The PDK used here is IHP SG13G2 with a modified .lib file: the timing, capacitance and power values were changed, while the .lef, .gds and wire RC files are unchanged. All results below are for the modified .lib, and differ from what the original PDK gives.

## src/rtl/frame_decode.sv

```systemverilog
// frame_decode: turns Modified Miller sequences (X/Y/Z/ERROR) into SOC, data bit, EOC and error events.
// Define FRAME_DECODE_PARITY_EN to mark every 9th bit as parity and check odd parity.
module frame_decode #(
  parameter int BIT_COUNT_WIDTH = 10
) (
  input  logic                       clk,
  input  logic                       rst,
  input  logic [1:0]                 seq,
  input  logic                       seq_valid,
  input  logic                       idle,
  output logic                       soc,
  output logic                       eoc,
  output logic                       data_bit,
  output logic                       data_valid,
  output logic [BIT_COUNT_WIDTH-1:0] bit_count,
  output logic                       error,
  output logic                       is_parity,
  output logic                       parity_error
);

  localparam logic [1:0] SEQ_X   = 2'd0;
  localparam logic [1:0] SEQ_Y   = 2'd1;
  localparam logic [1:0] SEQ_Z   = 2'd2;
  localparam logic [1:0] SEQ_ERR = 2'd3;

  typedef enum logic [1:0] {
    IDLE,
    SOF_SEEN,
    DATA,
    DRAIN
  } state_t;

  state_t state;
  logic   pend;
  logic   idle_q;
  logic   idle_rise;
  logic   cnt_full;

  assign idle_rise = idle && !idle_q;
  assign cnt_full  = &bit_count;

`ifdef FRAME_DECODE_PARITY_EN
  logic [3:0] mod9;
  logic       par_acc;
`else
  assign is_parity    = 1'b0;
  assign parity_error = 1'b0;
`endif

  // A bit stays pending until the next sequence shows it is not the EOC zero.
  always_ff @(posedge clk or posedge rst) begin
    if (rst) begin
      state      <= IDLE;
      pend       <= 1'b0;
      idle_q     <= 1'b0;
      soc        <= 1'b0;
      eoc        <= 1'b0;
      error      <= 1'b0;
      data_valid <= 1'b0;
      data_bit   <= 1'b0;
      bit_count  <= '0;
`ifdef FRAME_DECODE_PARITY_EN
      mod9         <= 4'd0;
      par_acc      <= 1'b0;
      is_parity    <= 1'b0;
      parity_error <= 1'b0;
`endif
    end else begin
      soc        <= 1'b0;
      eoc        <= 1'b0;
      error      <= 1'b0;
      data_valid <= 1'b0;
`ifdef FRAME_DECODE_PARITY_EN
      is_parity    <= 1'b0;
      parity_error <= 1'b0;
`endif
      idle_q <= idle;
      unique case (state)
        IDLE: begin
          if (seq_valid && seq == SEQ_Z) begin
            soc       <= 1'b1;
            bit_count <= '0;
            pend      <= 1'b0;
            state     <= SOF_SEEN;
`ifdef FRAME_DECODE_PARITY_EN
            mod9    <= 4'd0;
            par_acc <= 1'b0;
`endif
          end
        end
        SOF_SEEN: begin
          if (idle_rise) begin
            error <= 1'b1;
            pend  <= 1'b0;
            state <= IDLE;
          end else if (seq_valid) begin
            if (seq == SEQ_X || seq == SEQ_Z) begin
              pend  <= (seq == SEQ_X);
              state <= DATA;
            end else begin
              error <= 1'b1;
              state <= DRAIN;
            end
          end
        end
        DATA: begin
          if (idle_rise) begin
            error <= 1'b1;
            pend  <= 1'b0;
            state <= IDLE;
          end else if (seq_valid) begin
            if (seq == SEQ_ERR) begin
              error <= 1'b1;
              pend  <= 1'b0;
              state <= DRAIN;
            end else if (seq == SEQ_Y && !pend) begin
              eoc   <= 1'b1;
              pend  <= 1'b0;
              state <= DRAIN;
            end else begin
              data_valid <= 1'b1;
              data_bit   <= pend;
              pend       <= (seq == SEQ_X);
              if (!cnt_full) begin
                bit_count <= bit_count + 1'b1;
              end
`ifdef FRAME_DECODE_PARITY_EN
              if (mod9 == 4'd8) begin
                is_parity    <= 1'b1;
                parity_error <= ~(par_acc ^ pend);
                mod9         <= 4'd0;
                par_acc      <= 1'b0;
              end else begin
                mod9    <= mod9 + 1'b1;
                par_acc <= par_acc ^ pend;
              end
`endif
            end
          end
        end
        DRAIN: begin
          if (idle) begin
            state <= IDLE;
          end
        end
        default: state <= IDLE;
      endcase
    end
  end

endmodule

```

## config.mk

```make
export PLATFORM = ihp-sg13g2
export DESIGN_NAME = frame_decode
export DESIGN_NICKNAME = d
export VERILOG_FILES = /design/src/rtl/frame_decode.sv
export SDC_FILE = /design/constraint.sdc
export NUM_CORES = 1
export LEC_CHECK = 0
export BUFFER_PORTS_ARGS = -buffer_cell sg13g2_buf_4
export CORE_AREA = 25 25 88 91
export DETAILED_ROUTE_END_ITERATION = 16
export DIE_AREA = 0 0 113 116
export LIB_FILES = /design/modified/sg13g2_stdcell_typ_1p20V_25C.lib
export PLACE_DENSITY = 0.86
export RECOVER_POWER = 100
export SYNTH_ARGS = -nofsm -noshare
export SYNTH_HDL_FRONTEND = slang
export SYNTH_SLANG_ARGS = --single-unit
```

## constraint.sdc

```tcl
create_clock -name clk -period 2 [get_ports clk]
set_input_delay 0.5 -clock clk [delete_from_list [all_inputs] [get_ports clk]]
set_output_delay 0.5 -clock clk [all_outputs]
set_load 0.02 [all_outputs]
```

## ihp-sg13g2_excerpts/config.mk

```make
# Excerpt of ihp-sg13g2/config.mk
# A value set with ?= is a default, which the design's own settings replace.
export DONT_USE_CELLS += \
sg13g2_lgcp_1 \
sg13g2_sighold \
sg13g2_slgcp_1 \
sg13g2_dfrbp_2
export IO_PLACER_V ?= Metal2
export IO_PLACER_H ?= Metal3
export CORE_MARGIN ?= 17.5
export PLACE_DENSITY ?= 0.65
export MIN_ROUTING_LAYER    ?= Metal2
export MAX_ROUTING_LAYER    ?= Metal5
```

## ihp-sg13g2_excerpts/tech.lef

```lef
# Excerpt of ihp-sg13g2/lef/sg13g2_tech.lef
LAYER Metal2
  TYPE ROUTING ;
  DIRECTION VERTICAL ;
  PITCH 0.48 ;
  WIDTH 0.20 ;
END Metal2
LAYER Metal3
  TYPE ROUTING ;
  DIRECTION HORIZONTAL ;
  PITCH 0.42 ;
  WIDTH 0.20 ;
END Metal3
LAYER Metal4
  TYPE ROUTING ;
  DIRECTION VERTICAL ;
  PITCH 0.48 ;
  WIDTH 0.20 ;
END Metal4
LAYER Metal5
  TYPE ROUTING ;
  DIRECTION HORIZONTAL ;
  PITCH 0.42 ;
  WIDTH 0.20 ;
END Metal5
# Excerpt of ihp-sg13g2/lef/sg13g2_stdcell.lef
SITE CoreSite
  CLASS CORE ;
  SIZE 0.48 BY 3.78 ;
END CoreSite
```

## ihp-sg13g2_excerpts/setRC.tcl

```tcl
# Excerpt of ihp-sg13g2/setRC.tcl
# Resistance in kohm and capacitance in pF, per um of wire. Final timing uses extracted values instead.
set_layer_rc -layer Metal2 -resistance 2.53519E-03 -capacitance 1.69121E-04
set_layer_rc -layer Metal3 -resistance 1.54329E-03 -capacitance 1.82832E-04
set_layer_rc -layer Metal4 -resistance 6.31424E-04 -capacitance 1.66454E-04
set_layer_rc -layer Metal5 -resistance 6.84051E-04 -capacitance 8.57431E-05
set_wire_rc -signal -resistance 2.07259E-03 -capacitance 1.73072E-04
set_wire_rc -clock -resistance 2.48603E-03 -capacitance 1.44812E-04
```

## ihp-sg13g2_excerpts/modified/cells.lib

```liberty
/* Modified .lib (not the original IHP SG13G2 values) */
/* An excerpt, not the whole library; the values are the modified ones that the flow read. Cells:
   for some kinds of gate, the type with the most instances after synthesis of run 1. Some cells of
   the worst setup path after synthesis of run 1 are included. Some of that path's arcs have their
   delay table, with only the index points near the path's slews and loads. Further tables are
   examples, with their first few index points only. Other cells, attributes and tables are omitted.
   */
/* /design/modified/sg13g2_stdcell_typ_1p20V_25C.lib (modified) */
library (sg13g2_stdcell_typ_1p20V_25C) {
  delay_model : table_lookup;
  capacitive_load_unit (1,pf);
  leakage_power_unit : "1pW";
  time_unit : "1ns";
  voltage_unit : "1V";
  nom_voltage : 1.2;
  power_lut_template (POWER_7x7ds1) {
    variable_1 : input_transition_time;
    variable_2 : total_output_net_capacitance;
  }
  lu_table_template (TIMING_DELAY_7x7ds1) {
    variable_1 : input_net_transition;
    variable_2 : total_output_net_capacitance;
  }
  power_lut_template (passive_POWER_7x1ds1) {
    variable_1 : input_transition_time;
  }
  cell (sg13g2_a21oi_1) {
    area : 9.072;
    cell_leakage_power : 74.41;
    pin (Y) {
      direction : "output";
      function : "!((A1*A2)+B1)";
      timing () {
        related_pin : "A1";
        timing_sense : negative_unate;
        timing_type : combinational;
        cell_rise (TIMING_DELAY_7x7ds1) {
          index_1 ("0.0186, 0.0966, 0.174");
          index_2 ("0.001, 0.0234, 0.039");
          values ( \
            "0.0516012, 0.196573, 0.29561", \
            "0.0799126, 0.232278, 0.331781", \
            "0.0954103, 0.262297, 0.363066" \
          );
        }
      }
    }
    pin (A1) {
      direction : "input";
      capacitance : 0.00319476;
      rise_capacitance : 0.00316508;
      fall_capacitance : 0.00322444;
    }
    pin (A2) {
      direction : "input";
      capacitance : 0.00323246;
      rise_capacitance : 0.00328157;
      fall_capacitance : 0.00318335;
    }
    pin (B1) {
      direction : "input";
      capacitance : 0.00305099;
      rise_capacitance : 0.00312573;
      fall_capacitance : 0.00297626;
    }
  }
  cell (sg13g2_and3_1) {
    area : 12.7008;
    cell_leakage_power : 177.461;
    pin (X) {
      direction : "output";
      function : "(A*B*C)";
      timing () {
        related_pin : "A";
        timing_sense : positive_unate;
        timing_type : combinational;
        cell_rise (TIMING_DELAY_7x7ds1) {
          index_1 ("0.0186, 0.0966, 0.174");
          index_2 ("0.001, 0.0234");
          values ( \
            "0.0934964, 0.172128", \
            "0.126568, 0.205731", \
            "0.150643, 0.231402" \
          );
        }
      }
    }
    pin (A) {
      direction : "input";
      capacitance : 0.00365144;
      rise_capacitance : 0.00364118;
      fall_capacitance : 0.00366168;
    }
    pin (B) {
      direction : "input";
      capacitance : 0.00362075;
      rise_capacitance : 0.0036814;
      fall_capacitance : 0.0035601;
    }
    pin (C) {
      direction : "input";
      capacitance : 0.00363237;
      rise_capacitance : 0.00371032;
      fall_capacitance : 0.00355442;
    }
  }
  cell (sg13g2_buf_1) {
    area : 7.2576;
    cell_leakage_power : 122.452;
    pin (X) {
      direction : "output";
      function : "A";
      timing () {
        related_pin : "A";
        timing_sense : positive_unate;
        timing_type : combinational;
        cell_rise (TIMING_DELAY_7x7ds1) {
          index_1 ("0.0186, 0.0966");
          index_2 ("0.001, 0.0234, 0.039");
          values ( \
            "0.057653, 0.133765, 0.184314", \
            "0.0962502, 0.173104, 0.223735" \
          );
        }
      }
    }
    pin (A) {
      direction : "input";
      capacitance : 0.00244446;
      rise_capacitance : 0.00247615;
      fall_capacitance : 0.00241277;
    }
  }
  cell (sg13g2_dfrbpq_1) {
    area : 48.9888;
    cell_leakage_power : 352.256;
    pin (Q) {
      direction : "output";
      function : "IQ";
      timing () {
        related_pin : "CLK";
        timing_sense : non_unate;
        timing_type : rising_edge;
        cell_rise (TIMING_DELAY_7x7ds1) {
          index_1 ("0.0186, 0.0966");
          index_2 ("0.001, 0.0234, 0.039");
          values ( \
            "0.204769, 0.290238, 0.346982", \
            "0.253987, 0.34021, 0.397106" \
          );
        }
      }
    }
    pin (CLK) {
      direction : "input";
      capacitance : 0.0034344;
      rise_capacitance : 0.00368199;
      fall_capacitance : 0.00314555;
      internal_power () {
        rise_power (passive_POWER_7x1ds1) {
          index_1 ("0.0186, 0.0966");
          values ( \
            "0.00839557, 0.00810198" \
          );
        }
      }
    }
    pin (D) {
      direction : "input";
      capacitance : 0.00176033;
      rise_capacitance : 0.00174782;
      fall_capacitance : 0.00177285;
    }
    pin (RESET_B) {
      direction : "input";
      capacitance : 0.00630746;
      rise_capacitance : 0.00631977;
      fall_capacitance : 0.00629719;
    }
    ff (IQ,IQN) {
      clear : "RESET_B'";
      clocked_on : "CLK";
      next_state : "D";
    }
  }
  cell (sg13g2_inv_1) {
    area : 5.4432;
    cell_leakage_power : 78.754;
    pin (Y) {
      direction : "output";
      function : "!(A)";
      timing () {
        related_pin : "A";
        timing_sense : negative_unate;
        timing_type : combinational;
        cell_rise (TIMING_DELAY_7x7ds1) {
          index_1 ("0.0186, 0.0966");
          index_2 ("0.001, 0.0234, 0.039");
          values ( \
            "0.0215929, 0.0891417, 0.134544", \
            "0.0418251, 0.133748, 0.180959" \
          );
        }
      }
    }
    pin (A) {
      direction : "input";
      capacitance : 0.00298215;
      rise_capacitance : 0.00303597;
      fall_capacitance : 0.00292834;
    }
  }
  cell (sg13g2_mux2_1) {
    area : 18.144;
    cell_leakage_power : 221.705;
    pin (X) {
      direction : "output";
      function : "(!S*A0)+(S*A1)";
      timing () {
        related_pin : "A0";
        timing_sense : positive_unate;
        timing_type : combinational;
        cell_rise (TIMING_DELAY_7x7ds1) {
          index_1 ("0.0186, 0.0966, 0.174");
          index_2 ("0.001, 0.0234, 0.039");
          values ( \
            "0.0964255, 0.182619, 0.236797", \
            "0.13977, 0.226369, 0.280665", \
            "0.169266, 0.256955, 0.311426" \
          );
        }
      }
    }
    pin (A0) {
      direction : "input";
      capacitance : 0.00289177;
      rise_capacitance : 0.00293593;
      fall_capacitance : 0.0028476;
    }
    pin (A1) {
      direction : "input";
      capacitance : 0.00299999;
      rise_capacitance : 0.00304398;
      fall_capacitance : 0.00295601;
    }
    pin (S) {
      direction : "input";
      capacitance : 0.00525232;
      rise_capacitance : 0.00530045;
      fall_capacitance : 0.00520419;
    }
  }
  cell (sg13g2_nand2_1) {
    area : 7.2576;
    cell_leakage_power : 74.746;
    pin (Y) {
      direction : "output";
      function : "!(A*B)";
      internal_power () {
        related_pin : "B";
        rise_power (POWER_7x7ds1) {
          index_1 ("0.0186, 0.0966, 0.174");
          index_2 ("0.001, 0.0234");
          values ( \
            "0.00147698, 0.00158869", \
            "0.00136147, 0.00148561", \
            "0.00144956, 0.00143892" \
          );
        }
      }
    }
    pin (A) {
      direction : "input";
      capacitance : 0.00366513;
      rise_capacitance : 0.0037181;
      fall_capacitance : 0.00361216;
    }
    pin (B) {
      direction : "input";
      capacitance : 0.00378221;
      rise_capacitance : 0.00393196;
      fall_capacitance : 0.00363245;
    }
  }
  cell (sg13g2_nand4_1) {
    area : 10.8864;
    pin (Y) {
      direction : "output";
      function : "!(A*B*C*D)";
      timing () {
        related_pin : "B";
        timing_sense : negative_unate;
        timing_type : combinational;
        cell_fall (TIMING_DELAY_7x7ds1) {
          index_1 ("0.174, 0.3294");
          index_2 ("0.001, 0.0234");
          values ( \
            "0.12709, 0.342755", \
            "0.156385, 0.403511" \
          );
        }
      }
    }
    pin (A) {
      direction : "input";
      capacitance : 0.00364621;
      rise_capacitance : 0.00368614;
      fall_capacitance : 0.00360627;
    }
    pin (B) {
      direction : "input";
      capacitance : 0.00382313;
      rise_capacitance : 0.00394586;
      fall_capacitance : 0.00370039;
    }
    pin (C) {
      direction : "input";
      capacitance : 0.00384692;
      rise_capacitance : 0.00398579;
      fall_capacitance : 0.00370804;
    }
    pin (D) {
      direction : "input";
      capacitance : 0.00380916;
      rise_capacitance : 0.00396401;
      fall_capacitance : 0.00365432;
    }
  }
  cell (sg13g2_nor3_1) {
    area : 9.072;
    pin (Y) {
      direction : "output";
      function : "!(A+B+C)";
      timing () {
        related_pin : "A";
        timing_sense : negative_unate;
        timing_type : combinational;
        cell_rise (TIMING_DELAY_7x7ds1) {
          index_1 ("0.174, 0.3294, 0.6408");
          index_2 ("0.001, 0.0234");
          values ( \
            "0.175628, 0.483778", \
            "0.206557, 0.54239", \
            "0.242696, 0.640569" \
          );
        }
      }
    }
    pin (A) {
      direction : "input";
      capacitance : 0.00316153;
      rise_capacitance : 0.00311864;
      fall_capacitance : 0.00320441;
    }
    pin (B) {
      direction : "input";
      capacitance : 0.00317337;
      rise_capacitance : 0.00316328;
      fall_capacitance : 0.00318347;
    }
    pin (C) {
      direction : "input";
      capacitance : 0.0030437;
      rise_capacitance : 0.00312499;
      fall_capacitance : 0.00296241;
    }
  }
  cell (sg13g2_nor4_1) {
    area : 10.8864;
    cell_leakage_power : 81.8047;
    pin (Y) {
      direction : "output";
      function : "!(A+B+C+D)";
    }
    pin (A) {
      direction : "input";
      capacitance : 0.00313609;
      rise_capacitance : 0.00310002;
      fall_capacitance : 0.00317214;
    }
    pin (B) {
      direction : "input";
      capacitance : 0.00315315;
      rise_capacitance : 0.00314356;
      fall_capacitance : 0.00316273;
    }
    pin (C) {
      direction : "input";
      capacitance : 0.00312095;
      rise_capacitance : 0.00313548;
      fall_capacitance : 0.0031064;
    }
    pin (D) {
      direction : "input";
      capacitance : 0.00297422;
      rise_capacitance : 0.00307068;
      fall_capacitance : 0.00287777;
    }
  }
  cell (sg13g2_o21ai_1) {
    area : 9.072;
    cell_leakage_power : 100.046;
    pin (Y) {
      direction : "output";
      function : "!((A1+A2)*B1)";
      timing () {
        related_pin : "A2";
        timing_sense : negative_unate;
        timing_type : combinational;
        cell_fall (TIMING_DELAY_7x7ds1) {
          index_1 ("0.0186, 0.0966");
          index_2 ("0.001, 0.0234, 0.039");
          values ( \
            "0.0633091, 0.215214, 0.318555", \
            "0.100731, 0.271673, 0.376349" \
          );
        }
      }
      internal_power () {
        related_pin : "B1";
        rise_power (POWER_7x7ds1) {
          index_1 ("0.0186, 0.0966");
          index_2 ("0.001, 0.0234, 0.039");
          values ( \
            "0.001519, 0.00197964, 0.0019728", \
            "0.00138144, 0.00176794, 0.00180289" \
          );
        }
      }
    }
    pin (A1) {
      direction : "input";
      capacitance : 0.00448416;
      rise_capacitance : 0.00460736;
      fall_capacitance : 0.00436096;
    }
    pin (A2) {
      direction : "input";
      capacitance : 0.004443;
      rise_capacitance : 0.00469163;
      fall_capacitance : 0.00419437;
    }
    pin (B1) {
      direction : "input";
      capacitance : 0.00426881;
      rise_capacitance : 0.00438849;
      fall_capacitance : 0.00414912;
    }
  }
  cell (sg13g2_or3_1) {
    area : 12.7008;
    cell_leakage_power : 75.5923;
    pin (X) {
      direction : "output";
      function : "(A+B+C)";
      timing () {
        related_pin : "A";
        timing_sense : positive_unate;
        timing_type : combinational;
        cell_rise (TIMING_DELAY_7x7ds1) {
          index_1 ("0.0186, 0.0966");
          index_2 ("0.001, 0.0234, 0.039");
          values ( \
            "0.0787588, 0.16128, 0.214607", \
            "0.128639, 0.211642, 0.264919" \
          );
        }
      }
    }
    pin (A) {
      direction : "input";
      capacitance : 0.00350221;
      rise_capacitance : 0.00351649;
      fall_capacitance : 0.00348794;
    }
    pin (B) {
      direction : "input";
      capacitance : 0.0034123;
      rise_capacitance : 0.00346191;
      fall_capacitance : 0.00336269;
    }
    pin (C) {
      direction : "input";
      capacitance : 0.00324416;
      rise_capacitance : 0.00337418;
      fall_capacitance : 0.00311415;
    }
  }
  cell (sg13g2_tielo) {
    area : 7.2576;
    cell_leakage_power : 56.1126;
    pin (L_LO) {
      direction : "output";
      function : "0";
    }
  }
  cell (sg13g2_xnor2_1) {
    area : 14.5152;
    cell_leakage_power : 146.075;
    pin (Y) {
      direction : "output";
      function : "!(A^B)";
      timing () {
        related_pin : "A";
        timing_sense : non_unate;
        timing_type : combinational;
        cell_rise (TIMING_DELAY_7x7ds1) {
          index_1 ("0.0186, 0.0966");
          index_2 ("0.001, 0.0234");
          values ( \
            "0.0516763, 0.177094", \
            "0.0778409, 0.207654" \
          );
        }
      }
    }
    pin (A) {
      direction : "input";
      capacitance : 0.00702724;
      rise_capacitance : 0.00706873;
      fall_capacitance : 0.00698575;
    }
    pin (B) {
      direction : "input";
      capacitance : 0.00636039;
      rise_capacitance : 0.00638701;
      fall_capacitance : 0.00633376;
    }
  }
}
```

# results with the modified .lib
# Cells and area after synthesis of run 1, for the excerpt's cell types
# synth_cell_usage
cell_type	count	total_area_um2
dfrbpq_1	19	930.8
o21ai_1	18	163.3
nand2_1	12	87.1
inv_1	11	59.9
a21oi_1	8	72.6
nor4_1	6	65.3
nor3_1	5	45.4
buf_1	5	36.3
mux2_1	3	54.4
nand4_1	3	32.7
and3_1	2	25.4
or3_1	2	25.4
xnor2_1	1	14.5
tielo	1	7.3
other types (13)	35	348.1
total	131	1968.4

# Cell delays on the worst setup path before layout of run 1
# OpenSTA, ideal clock, no wires.
# synth_path_start
path_type	register to register
launch_clk_at_ns	0.0000
# synth_arcs
cell_type	pins	edges	input_slew_ns	load_pF	cell_delay_ns	t_out_ns
dfrbpq_1	CLK to Q	rise to rise	0.0000	0.0373	0.3289	0.3289
nand4_1	B to Y	rise to fall	0.2081	0.0160	0.2822	0.6112
nor3_1	A to Y	fall to rise	0.2489	0.0156	0.3996	1.0107
nand2b_1	A_N to Y	rise to rise	0.3586	0.0158	0.2043	1.2151
o21ai_1	A2 to Y	rise to fall	0.0905	0.0042	0.1220	1.3370
o21ai_1	A2 to Y	fall to rise	0.1120	0.0018	0.1571	1.4941
# synth_path_end
arrival_time_ns	1.4941
t_required_ns	1.8098
slack_ns	0.3156

# results with the modified .lib
==> impl_metrics.csv, run 1 <==
group,metric,value,unit
clock_tree,clkSinkCount,19,
clock_tree,clk_pin_slew_worst_paths,0.08,ns
critical_path,crit_path_end_kind,"flop",
critical_path,slowest_delay,0.47,ns
flow_run,cap_violations,0,
cells_and_area,finish.net_count,168,
sta,slew_headroom,0.819,
critical_path,path_buf_inv,0,
place,gp_congestion,0.510,
critical_path,timing.rr.end,"bit_count[5]",
place,placed_area,2290,sq um
clock_tree,cts_tree,"done",
floorplanning,tap_cells,0,
sta,tns,0,ns
global_routing,grt_pass1_vias,975,
clock_tree,cts-htree-levels,2,
routing,wl_metal3,1630,microns
routing,wl_metal4,160,microns
critical_path,cp_slowest_cell,"nor3_1",
synth,ys_ff_latch,19,
cells_and_area,num-fill-cells,225,
critical_path,r2r_cells,5,
global_routing,antenna_found_initial,0,
routing,drc,0,
sta,setup_violations,0,
critical_path,cp.arrival,1.87,ns
sta,hold-worst-slack,0.425,ns
critical_path,critical_path_class,"reg -> reg",
sta,drv_fanout,0,
routing,wl_metal2,1970,microns
routing,ant_nets,0,
routing,top_layer,"Metal4",
floorplanning,die_w,113,microns
routing,drt_pass1_iterations,4,
sta,slew_violations,0,
cells_and_area,antenna_cells,0,
critical_path,r2r_start,"bit_count[8]",
synth,ys_seq_area_frac,0.473,
pwr,ir_worst_vdd,2900,uV
worst_hold_path,hold_path_end,"idle_q",
place,io_buffer_count,20,
routing,via_per_inst,6.55,
floorplanning,core,4010,sq um
run_status,outcome,"finished, final reports clean",
clock_tree,cts_setup_buffers,0,
clock_tree,clock_latency,0.24,ns
sta,fin_crit,1.79,ns
cells_and_area,multi_input_comb_area,931,sq um
place,dp.cells,155,
synth,synth_cells,131,
synth,ys_types,27,
floorplanning,row_count,17,
sta,fin_crit_sh,0.896,
sta,rsz0062_at_grt,"no",
clock_tree,root_buffer,"buf_2",
synth,syn_area_per_cell,15.0,sq um
floorplanning,initial_core_util,0.491,
floorplanning,ioPinCount,23,
cells_and_area,final_area,2220,sq um
cells_and_area,final-seq-area,931,sq um
worst_hold_path,hold_depth,1,
synth,yosys_warnings,1,
critical_path,worst_setup_path_start_kind,"flop",
cells_and_area,final_layout_size_suffix_gt1_frac,0.0559,
critical_path,critPathRequiredTime,2.08,ns
synth,syn_area,1970,sq um
critical_path,critPathTopFamily,"simple AND/OR/NAND/NOR gates",
worst_hold_path,hold_path.startpoint,"idle",
sta,setup_slack,0.207,ns
clock_tree,clockBufferDepth,2,
cells_and_area,final_core_util,0.554,
sta,worst_slew_pin_slew,0.455,ns
routing,vias,1055,
global_routing,grt_max_degree,9,
place,place_hpwl,3020,microns
critical_path,cp_max_fo,6,
floorplanning,die-area,13100,sq um
global_routing,grt_usage,0.0418,
sta,finClkSkew,0.0125,ns
pwr,finalPower,1.10,mW
routing,wl_per_cell,23.3,microns
worst_hold_path,hold_path_class,"in -> reg",
cells_and_area,layout.cells.non_filler,161,
cells_and_area,area_growth,12.8,%
place,dp_slack,0.151,ns
clock_tree,cts_resized,0,
critical_path,cp_cell_sequence,"nand4_1 > nor3_1 > nor4_1 > o21ai_1 > a21o_1",
sta,fmax,0.558,GHz
floorplanning,fp.dieH,116,microns
critical_path,critPathLaunch,"bit_count[8]",
clock_tree,numCtsBuffers,5,
clock_tree,postCtsHoldBufs,0,
global_routing,grt_pass1_wl,6040,microns
pwr,power.density,493,nW/um^2
routing,drt_iter0_drc,110,
global_routing,overflow,0,
routing,routed_wirelength,3760,microns
pwr,p_leak,114,nW
sta,hold_violations,0,
critical_path,reg2reg_slack,0.21,ns
[cell type report]
cell class / count / share of cell area
Clock buffer: 6 / 0.0270
Inverter: 11 / 0.0270
Multi-Input combinational cell: 95 / 0.419
Sequential cell: 19 / 0.419
Tie cell: 2 / 0.00654
Timing Repair Buffer: 28 / 0.101
[logic make-up (layout without fill, tap and decap cells)]
family                 count (synthesis)  after routing  synth area share
other                                  1              2           0.00369
AND/OR/NAND/NOR                       56             56             0.265
multiplexers                           3              3            0.0277
XOR/XNOR                               1              1           0.00737
buffers and inverters                 16             45            0.0489
flip-flops                            19             19             0.473
AO/OA/AOI/OAI                         35             35             0.174
[sequential cells by signal, indices dropped and copies added, names as in the netlist]
name / count
pend: 1
data_bit: 1
data_valid: 1
eoc: 1
state: 2
bit_count: 10
idle_q: 1
error: 1
soc: 1
[placed cells by master, fill, tap and decap left out, drive strengths merged, types with 2 or more instances in the layout]
cell,Yosys,final
a21oi,8,8
nor2b,6,6
nand3,2,2
nand4,3,3
mux2,3,3
a221oi,2,2
nand2,12,12
tielo,1,2
inv,11,11
buf,5,33
or3,2,2
o21ai,18,18
nand2b,8,8
dfrbpq,19,19
nor3,5,5
nor4,6,6
and3,2,2
a22oi,6,6
nor2,6,6
[synthesized netlist by cell type]
cell type / count / area [sq um]
xnor2_1: 1 / 14.5
o21ai_1: 18 / 163
inv_1: 11 / 59.9
dfrbpq_1: 19 / 931
a21o_1: 1 / 12.7
mux2_1: 3 / 54.4
tielo: 1 / 7.26
nor3_1: 5 / 45.4
nor2_2: 1 / 10.9
or3_1: 2 / 25.4
nor4_1: 6 / 65.3
or2_1: 1 / 9.07
and3_1: 2 / 25.4
nor2b_2: 1 / 12.7
nand2_1: 12 / 87.1
nand3_1: 2 / 18.1
nand2b_1: 8 / 72.6
a22oi_1: 6 / 65.1
nor2b_1: 5 / 45.4
buf_1: 5 / 36.3
a221oi_1: 2 / 29.0
nand3b_1: 1 / 12.7
or4_1: 1 / 14.5
nor2_1: 5 / 36.3
nand4_1: 3 / 32.7
and2_1: 1 / 9.07
a21oi_1: 8 / 72.6
[power breakdown]
part	switching, mW	total (mW)	internal [mW]
clock network	0.0927	0.176	0.0832
logic	0.233	0.381	0.148
registers	0.0627	0.539	0.476
[worst max-delay path by stage]
stage,end,cells after the start
floorplan,bit_count[1],5
global placement,bit_count[4],6
detailed placement,bit_count[4],6
CTS,bit_count[5],5
global route,bit_count[1],5
finish,bit_count[5],5
[metal layers]
layer   vias up  GRT usage
Metal2      478      0.107
Metal5        -          0
Metal4        0          0
Metal3       43     0.0647
Metal1      534          -
(Power assumes the default switching activity.)
==> inputs of run 2 (changes only) <==
--- a/config.mk
+++ b/config.mk
@@ -5,12 +5,13 @@
 export SDC_FILE = /design/constraint.sdc
 export NUM_CORES = 1
 export LEC_CHECK = 0
+export ABC_AREA = 1
 export BUFFER_PORTS_ARGS = -buffer_cell sg13g2_buf_4
 export CORE_AREA = 25 25 88 91
 export DETAILED_ROUTE_END_ITERATION = 16
 export DIE_AREA = 0 0 113 116
 export LIB_FILES = /design/modified/sg13g2_stdcell_typ_1p20V_25C.lib
-export PLACE_DENSITY = 0.86
+export PLACE_DENSITY = 0.84
 export RECOVER_POWER = 100
 export SYNTH_ARGS = -nofsm -noshare
 export SYNTH_HDL_FRONTEND = slang
# results with the modified .lib
==> run 2 against run 1 <==
Design area up 1.3%. Register-to-register slack worse by 0.03 ns. Setup slack lost 0.034 ns. Die area unchanged. Global-route usage down 0.25 points. Highest routed layer unchanged. Maximum frequency is 1.9% lower. Non-clock buffer count grew 5. Clock skew decreased by 0.0052 ns. Sequential power decreased by 11%. Synthesized cell count grew 8.4%. Hold slack worse by 0.016 ns. Critical path type unchanged. Routed wire length shrank 6.0%.
==> impl_metrics.csv, run 2 <==
group,metric,value,unit
run_status,outcome,"finished, final reports clean",
global_routing,overflow,0,
pwr,p_int,0.664,mW
cells_and_area,final_cell_mix,"nand2_1, buf_1, inv_1",
cells_and_area,largest_reg_flops,10,
floorplanning,die_w,113,microns
routing,vias,974,
global_routing,grt_max_degree,9,
cells_and_area,final_common_cell,"nand2_1",
clock_tree,clk_pin_slew_worst_paths,0.07,ns
clock_tree,root_buffer,"buf_2",
pwr,power.density,444,nW/um^2
clock_tree,clockBufferDepth,2,
place,gp_congestion,0.495,
routing,wl_metal3,1510,microns
routing,wl_metal4,200,microns
sta,drv_fanout,0,
pwr,finalPower,0.999,mW
floorplanning,die-area,13100,sq um
synth,syn_area_per_cell,13.6,sq um
routing,ant_nets,0,
clock_tree,numCtsBuffers,5,
routing,drt_iter0_drc,63,
sta,fin_crit_sh,0.914,
clock_tree,clkSinkCount,19,
flow_run,cap_violations,0,
routing,top_layer,"Metal4",
floorplanning,ioPinCount,23,
routing,drc,0,
pwr,p_leak,109,nW
sta,setup_violations,0,
sta,fin_crit,1.83,ns
cells_and_area,layout.cells.non_filler,179,
routing,drt_pass1_iterations,4,
synth,yosys.area.top_type,"dfrbpq_1",
sta,finClkSkew,0.00736,ns
sta,hold-worst-slack,0.409,ns
floorplanning,fp.dieH,116,microns
cells_and_area,antenna_cells,0,
synth,yosys_warnings,1,
sta,slew_violations,0,
routing,wl_metal2,1830,microns
synth,ys_top_cells_by_count,"nand2_1, inv_1, dfrbpq_1",
sta,fmax,0.547,GHz
floorplanning,row_count,17,
cells_and_area,largest-register,"bit_count",
critical_path,cp_max_fo,6,
synth,ys_seq_area_frac,0.484,
sta,hold_violations,0,
place,dp.cells,165,
synth,synth_area_leaders,"dfrbpq_1, nand2_1, inv_1",
sta,slew_headroom,0.881,
cells_and_area,final_layout_size_suffix_gt1_frac,0.134,
clock_tree,clock_latency,0.23,ns
global_routing,antenna_found_initial,0,
routing,routed_wirelength,3530,microns
synth,synth_most_common_cell,"nand2_1",
critical_path,worst_setup_path_start_kind,"flop",
synth,ys_ff_latch,19,
critical_path,critPathRequiredTime,2.08,ns
pwr,p_seq_frac,0.480,
clock_tree,postCtsHoldBufs,0,
synth,ys.flop_type,"dfrbpq_1",
clock_tree,cts-htree-levels,2,
place,place_hpwl,2830,microns
synth,netlist.area_leader.share,0.484,
critical_path,cp.arrival,1.91,ns
cells_and_area,reg_top3,"bit_count (10), state (2)",
place,io_buffer_count,20,
floorplanning,tap_cells,0,
critical_path,crit_path_end_kind,"flop",
worst_hold_path,hold_path_class,"in -> reg",
pwr,ir_worst_vdd,6100,uV
global_routing,grt_pass1_wl,5670,microns
sta,worst_slew_pin_slew,0.299,ns
pwr,p_clk_frac,0.170,
sta,tns,0,ns
pwr,p_switching,0.335,mW
cells_and_area,final_core_util,0.561,
cells_and_area,area_growth,16.9,%
pwr,combPwrFrac,0.350,
synth,synth_cells,142,
global_routing,grt_pass1_vias,912,
cells_and_area,finish.net_count,186,
floorplanning,core,4010,sq um
global_routing,grt_usage,0.0393,
synth,syn_area,1930,sq um
critical_path,critical_path_class,"reg -> reg",
routing,wl_per_cell,19.7,microns
floorplanning,initial_core_util,0.480,
pwr,p_sw_frac,0.335,
synth,ys_types,24,
clock_tree,cts_tree,"done",
routing,via_per_inst,5.44,
==> run 2: cell types whose count changed after synthesis, moves of 5 or more <==
cell,delta
inv_1,+9
nor2_1,+6
nand2_1,+34
nand2b_1,-6
nor4_1,-6
a22oi_1,-5
o21ai_1,-13
==> run 2: logic make-up after synthesis <==
kind of cell	share of synthesized area
AOI/OAI and AO/OA	0.0603
and+or+nand+nor	0.357
muxes	0.00943
DFF	0.484
other	0.00377
buffers and inverters	0.0858
==> run 2: power groups by stage <==
stage               Combinational (mW)  Clock, mW  Sequential, mW
global placement                 0.325          0           0.490
finish                           0.349      0.170           0.480
detailed placement               0.336          0           0.493
CTS                              0.336      0.175           0.485
floorplan                        0.246          0           0.499
global route                     0.390      0.192           0.485
==> run 2: critical path, cell delays in order (launching register included) <==
cell	delay [ns]
dfrbpq_2	0.28
nand3_1	0.15
inv_2	0.07
nand4_1	0.21
nor2b_2	0.21
nand4_1	0.24
nand2_2	0.10
nand2_2	0.07
nand2b_2	0.08
buf_2	0.15
nand2_1	0.08
nand2_1	0.05
==> run 2: routing by layer <==
layer   global-route usage  vias to the layer above
Metal1                   -                      528
Metal2              0.0977                      410
Metal3              0.0627                       36
Metal4                   0                        0
Metal5                   0                        -
==> run 2: layout make-up <==
type | count | area, sq um
fillers | 249 | 1760
flip-flops and latches | 19 | 936
multi-input cells | 97 | 818
repair buffers | 33 | 294
inverters | 22 | 127
clock buffers | 6 | 59.9
tie cells | 2 | 14.5
==> run 2: final timing paths <==
check | slack (ns) | to | cells after the start | start
max reg2reg | 0.17 | bit_count[0] | 11 | bit_count[0]
min reg2reg | 0.42 | bit_count[2] | 2 | bit_count[2]
max in group asynchronous | 0.83 | bit_count[8] | 3 | rst
min in group asynchronous | 0.77 | error | 2 | rst
max | 0.17 | bit_count[0] | 11 | bit_count[0]
min | 0.41 | idle_q | 1 | idle
==> run 2: timing repair <==
| item | 4_1_cts | 5_1_grt |
|---|---|---|
| endpoints found under the setup margin | 0 | 6 |
| setup buffers | 0 | 8 |
| resized for setup | 0 | 5 |
| endpoints found under the hold margin | 0 | 0 |
==> run 2: stage by stage <==
step / worst slack, ns / cell area (sq um)
final: 0.173 / 2250
after global routing: -0.0118 / 2250
after CTS: 0.0515 / 2280
after detailed placement: 0.112 / 2220
after global placement: 0.237 / 2220
after floorplan: 0.356 / 1930
==> inputs of run 3 (changes only) <==
==> constraint.sdc (replaced) <==
create_clock -name clk -period 2 [get_ports clk]
set_input_delay 0.6 -clock clk [delete_from_list [all_inputs] [get_ports clk]]
set_output_delay 0.6 -clock clk [all_outputs]
set_load 0.02 [all_outputs]
# results with the modified .lib
==> run 3 against run 2 <==
Sequential cell count did not move. Cell count fell by 2.8%. Clock power barely moved. Setup slack improved by 0.0025 ns. Clock skew barely moved. Count of clock-buffer cells in the layout did not move. Critical path depth fell by 1. Non-clock buffer count fell by 5. Critical path type unchanged. Largest cell class unchanged. Largest power group unchanged.
==> impl_metrics.csv, run 3 (synthesis results as in run 2) <==
group,metric,value,unit
run_status,outcome,"finished, final reports clean",
critical_path,cp.arrival,1.91,ns
global_routing,grt_pass1_vias,949,
cells_and_area,layout.cells.non_filler,174,
sta,fin_crit,1.82,ns
place,placed_area,2220,sq um
sta,setup_violations,0,
place,gp_congestion,0.501,
cells_and_area,final_area,2210,sq um
routing,via_per_inst,5.68,
sta,tns,0,ns
pwr,p_int,0.646,mW
worst_hold_path,hold_path_class,"reg -> reg",
floorplanning,initial_core_util,0.480,
cells_and_area,antenna_cells,0,
critical_path,crit_path_end_kind,"flop",
clock_tree,clkSinkCount,19,
cells_and_area,reg_top3,"bit_count (10), state (2)",
clock_tree,postCtsHoldBufs,0,
routing,wl_metal2,1800,microns
routing,drt_pass1_iterations,4,
critical_path,critPathRequiredTime,2.08,ns
pwr,p_sw_frac,0.339,
clock_tree,cts-htree-levels,2,
pwr,p_switching,0.331,mW
cells_and_area,area_growth,14.9,%
routing,wl_per_cell,20.3,microns
critical_path,cp_max_fo,6,
routing,vias,988,
pwr,p_clk_frac,0.174,
pwr,power.density,442,nW/um^2
sta,worst_slew_pin_slew,0.305,ns
sta,hold-worst-slack,0.428,ns
sta,hold_violations,0,
floorplanning,ioPinCount,23,
clock_tree,cts_tree,"done",
cells_and_area,largest_reg_flops,10,
global_routing,grt_usage,0.0396,
pwr,finalPower,0.978,mW
critical_path,critical_path_class,"reg -> reg",
critical_path,worst_setup_path_start_kind,"flop",
cells_and_area,final_cell_mix,"nand2_1, inv_1, buf_1",
cells_and_area,final_layout_size_suffix_gt1_frac,0.126,
pwr,p_leak,114,nW
cells_and_area,final_common_cell,"nand2_1",
flow_run,cap_violations,0,
sta,finClkSkew,0.00750,ns
sta,slew_violations,0,
cells_and_area,largest-register,"bit_count",
pwr,p_seq_frac,0.495,
pwr,ir_worst_vdd,4940,uV
pwr,combPwrFrac,0.331,
clock_tree,clock_latency,0.23,ns
clock_tree,clk_pin_slew_worst_paths,0.07,ns
clock_tree,root_buffer,"buf_2",
sta,setup_slack,0.175,ns
global_routing,overflow,0,
routing,routed_wirelength,3540,microns
floorplanning,die_w,113,microns
global_routing,grt_max_degree,9,
floorplanning,core,4010,sq um
global_routing,grt_pass1_wl,5640,microns
floorplanning,tap_cells,0,
clock_tree,numCtsBuffers,5,
sta,drv_fanout,0,
routing,ant_nets,0,
floorplanning,die-area,13100,sq um
routing,drc,0,
clock_tree,clockBufferDepth,2,
global_routing,antenna_found_initial,0,
floorplanning,row_count,17,
routing,wl_metal3,1520,microns
routing,wl_metal4,221,microns
floorplanning,fp.dieH,116,microns
place,dp.cells,165,
sta,rsz0062_at_grt,"no",
cells_and_area,final_core_util,0.552,
routing,drt_iter0_drc,62,
sta,slew_headroom,0.878,
place,place_hpwl,2880,microns
place,io_buffer_count,20,
sta,fmax,0.548,GHz
sta,fin_crit_sh,0.912,
cells_and_area,finish.net_count,181,
place,dp_slack,0.121,ns
## run 3: critical path, cell delays in order, from the launching register on
cell	delay, ns
dfrbpq_2	0.31
nand3_1	0.15
inv_2	0.07
nand4_1	0.20
nor2b_2	0.18
nand4_1	0.25
nand2_2	0.09
a21oi_2	0.11
buf_1	0.18
nand2_1	0.07
nand2_1	0.06
## run 3: repair_timing
action / CTS / global route
setup buffers: 0 / 3
resized for setup: 0 / 4
endpoints found under the setup margin: 0 / 10
## run 3: final timing paths
kind,startpoint,endpoint,slack [ns],depth (start not counted)
max in group asynchronous,rst,bit_count[8],0.71,3
worst max register to register,bit_count[1],bit_count[1],0.18,10
min in group asynchronous,rst,error,0.88,2
worst min-delay path,bit_count[2],bit_count[2],0.43,2
worst min register to register,bit_count[2],bit_count[2],0.43,2
worst max-delay path,bit_count[1],bit_count[1],0.18,10
## run 3: power by group through the flow
stage               Combinational (mW)  Clock [mW]  Sequential, mW
floorplan                        0.246           0           0.499
global placement                 0.327           0           0.490
detailed placement               0.339           0           0.492
CTS                              0.339       0.176           0.484
global route                     0.357       0.191           0.488
finish                           0.323       0.171           0.484
## run 3: area by class of cell
cell class / instances / area, sq um
clock buffer: 6 / 59.9
multi-input combinational: 97 / 818
fill: 246 / 1800
sequential: 19 / 936
tie: 2 / 14.5
timing repair buffer: 28 / 256
inverter: 22 / 127
## run 3: layer usage
metal   part of all wire  track usage
Metal4             0.062     0.000352
Metal5                 0            0
Metal3              0.43       0.0641
Metal2              0.51       0.0970
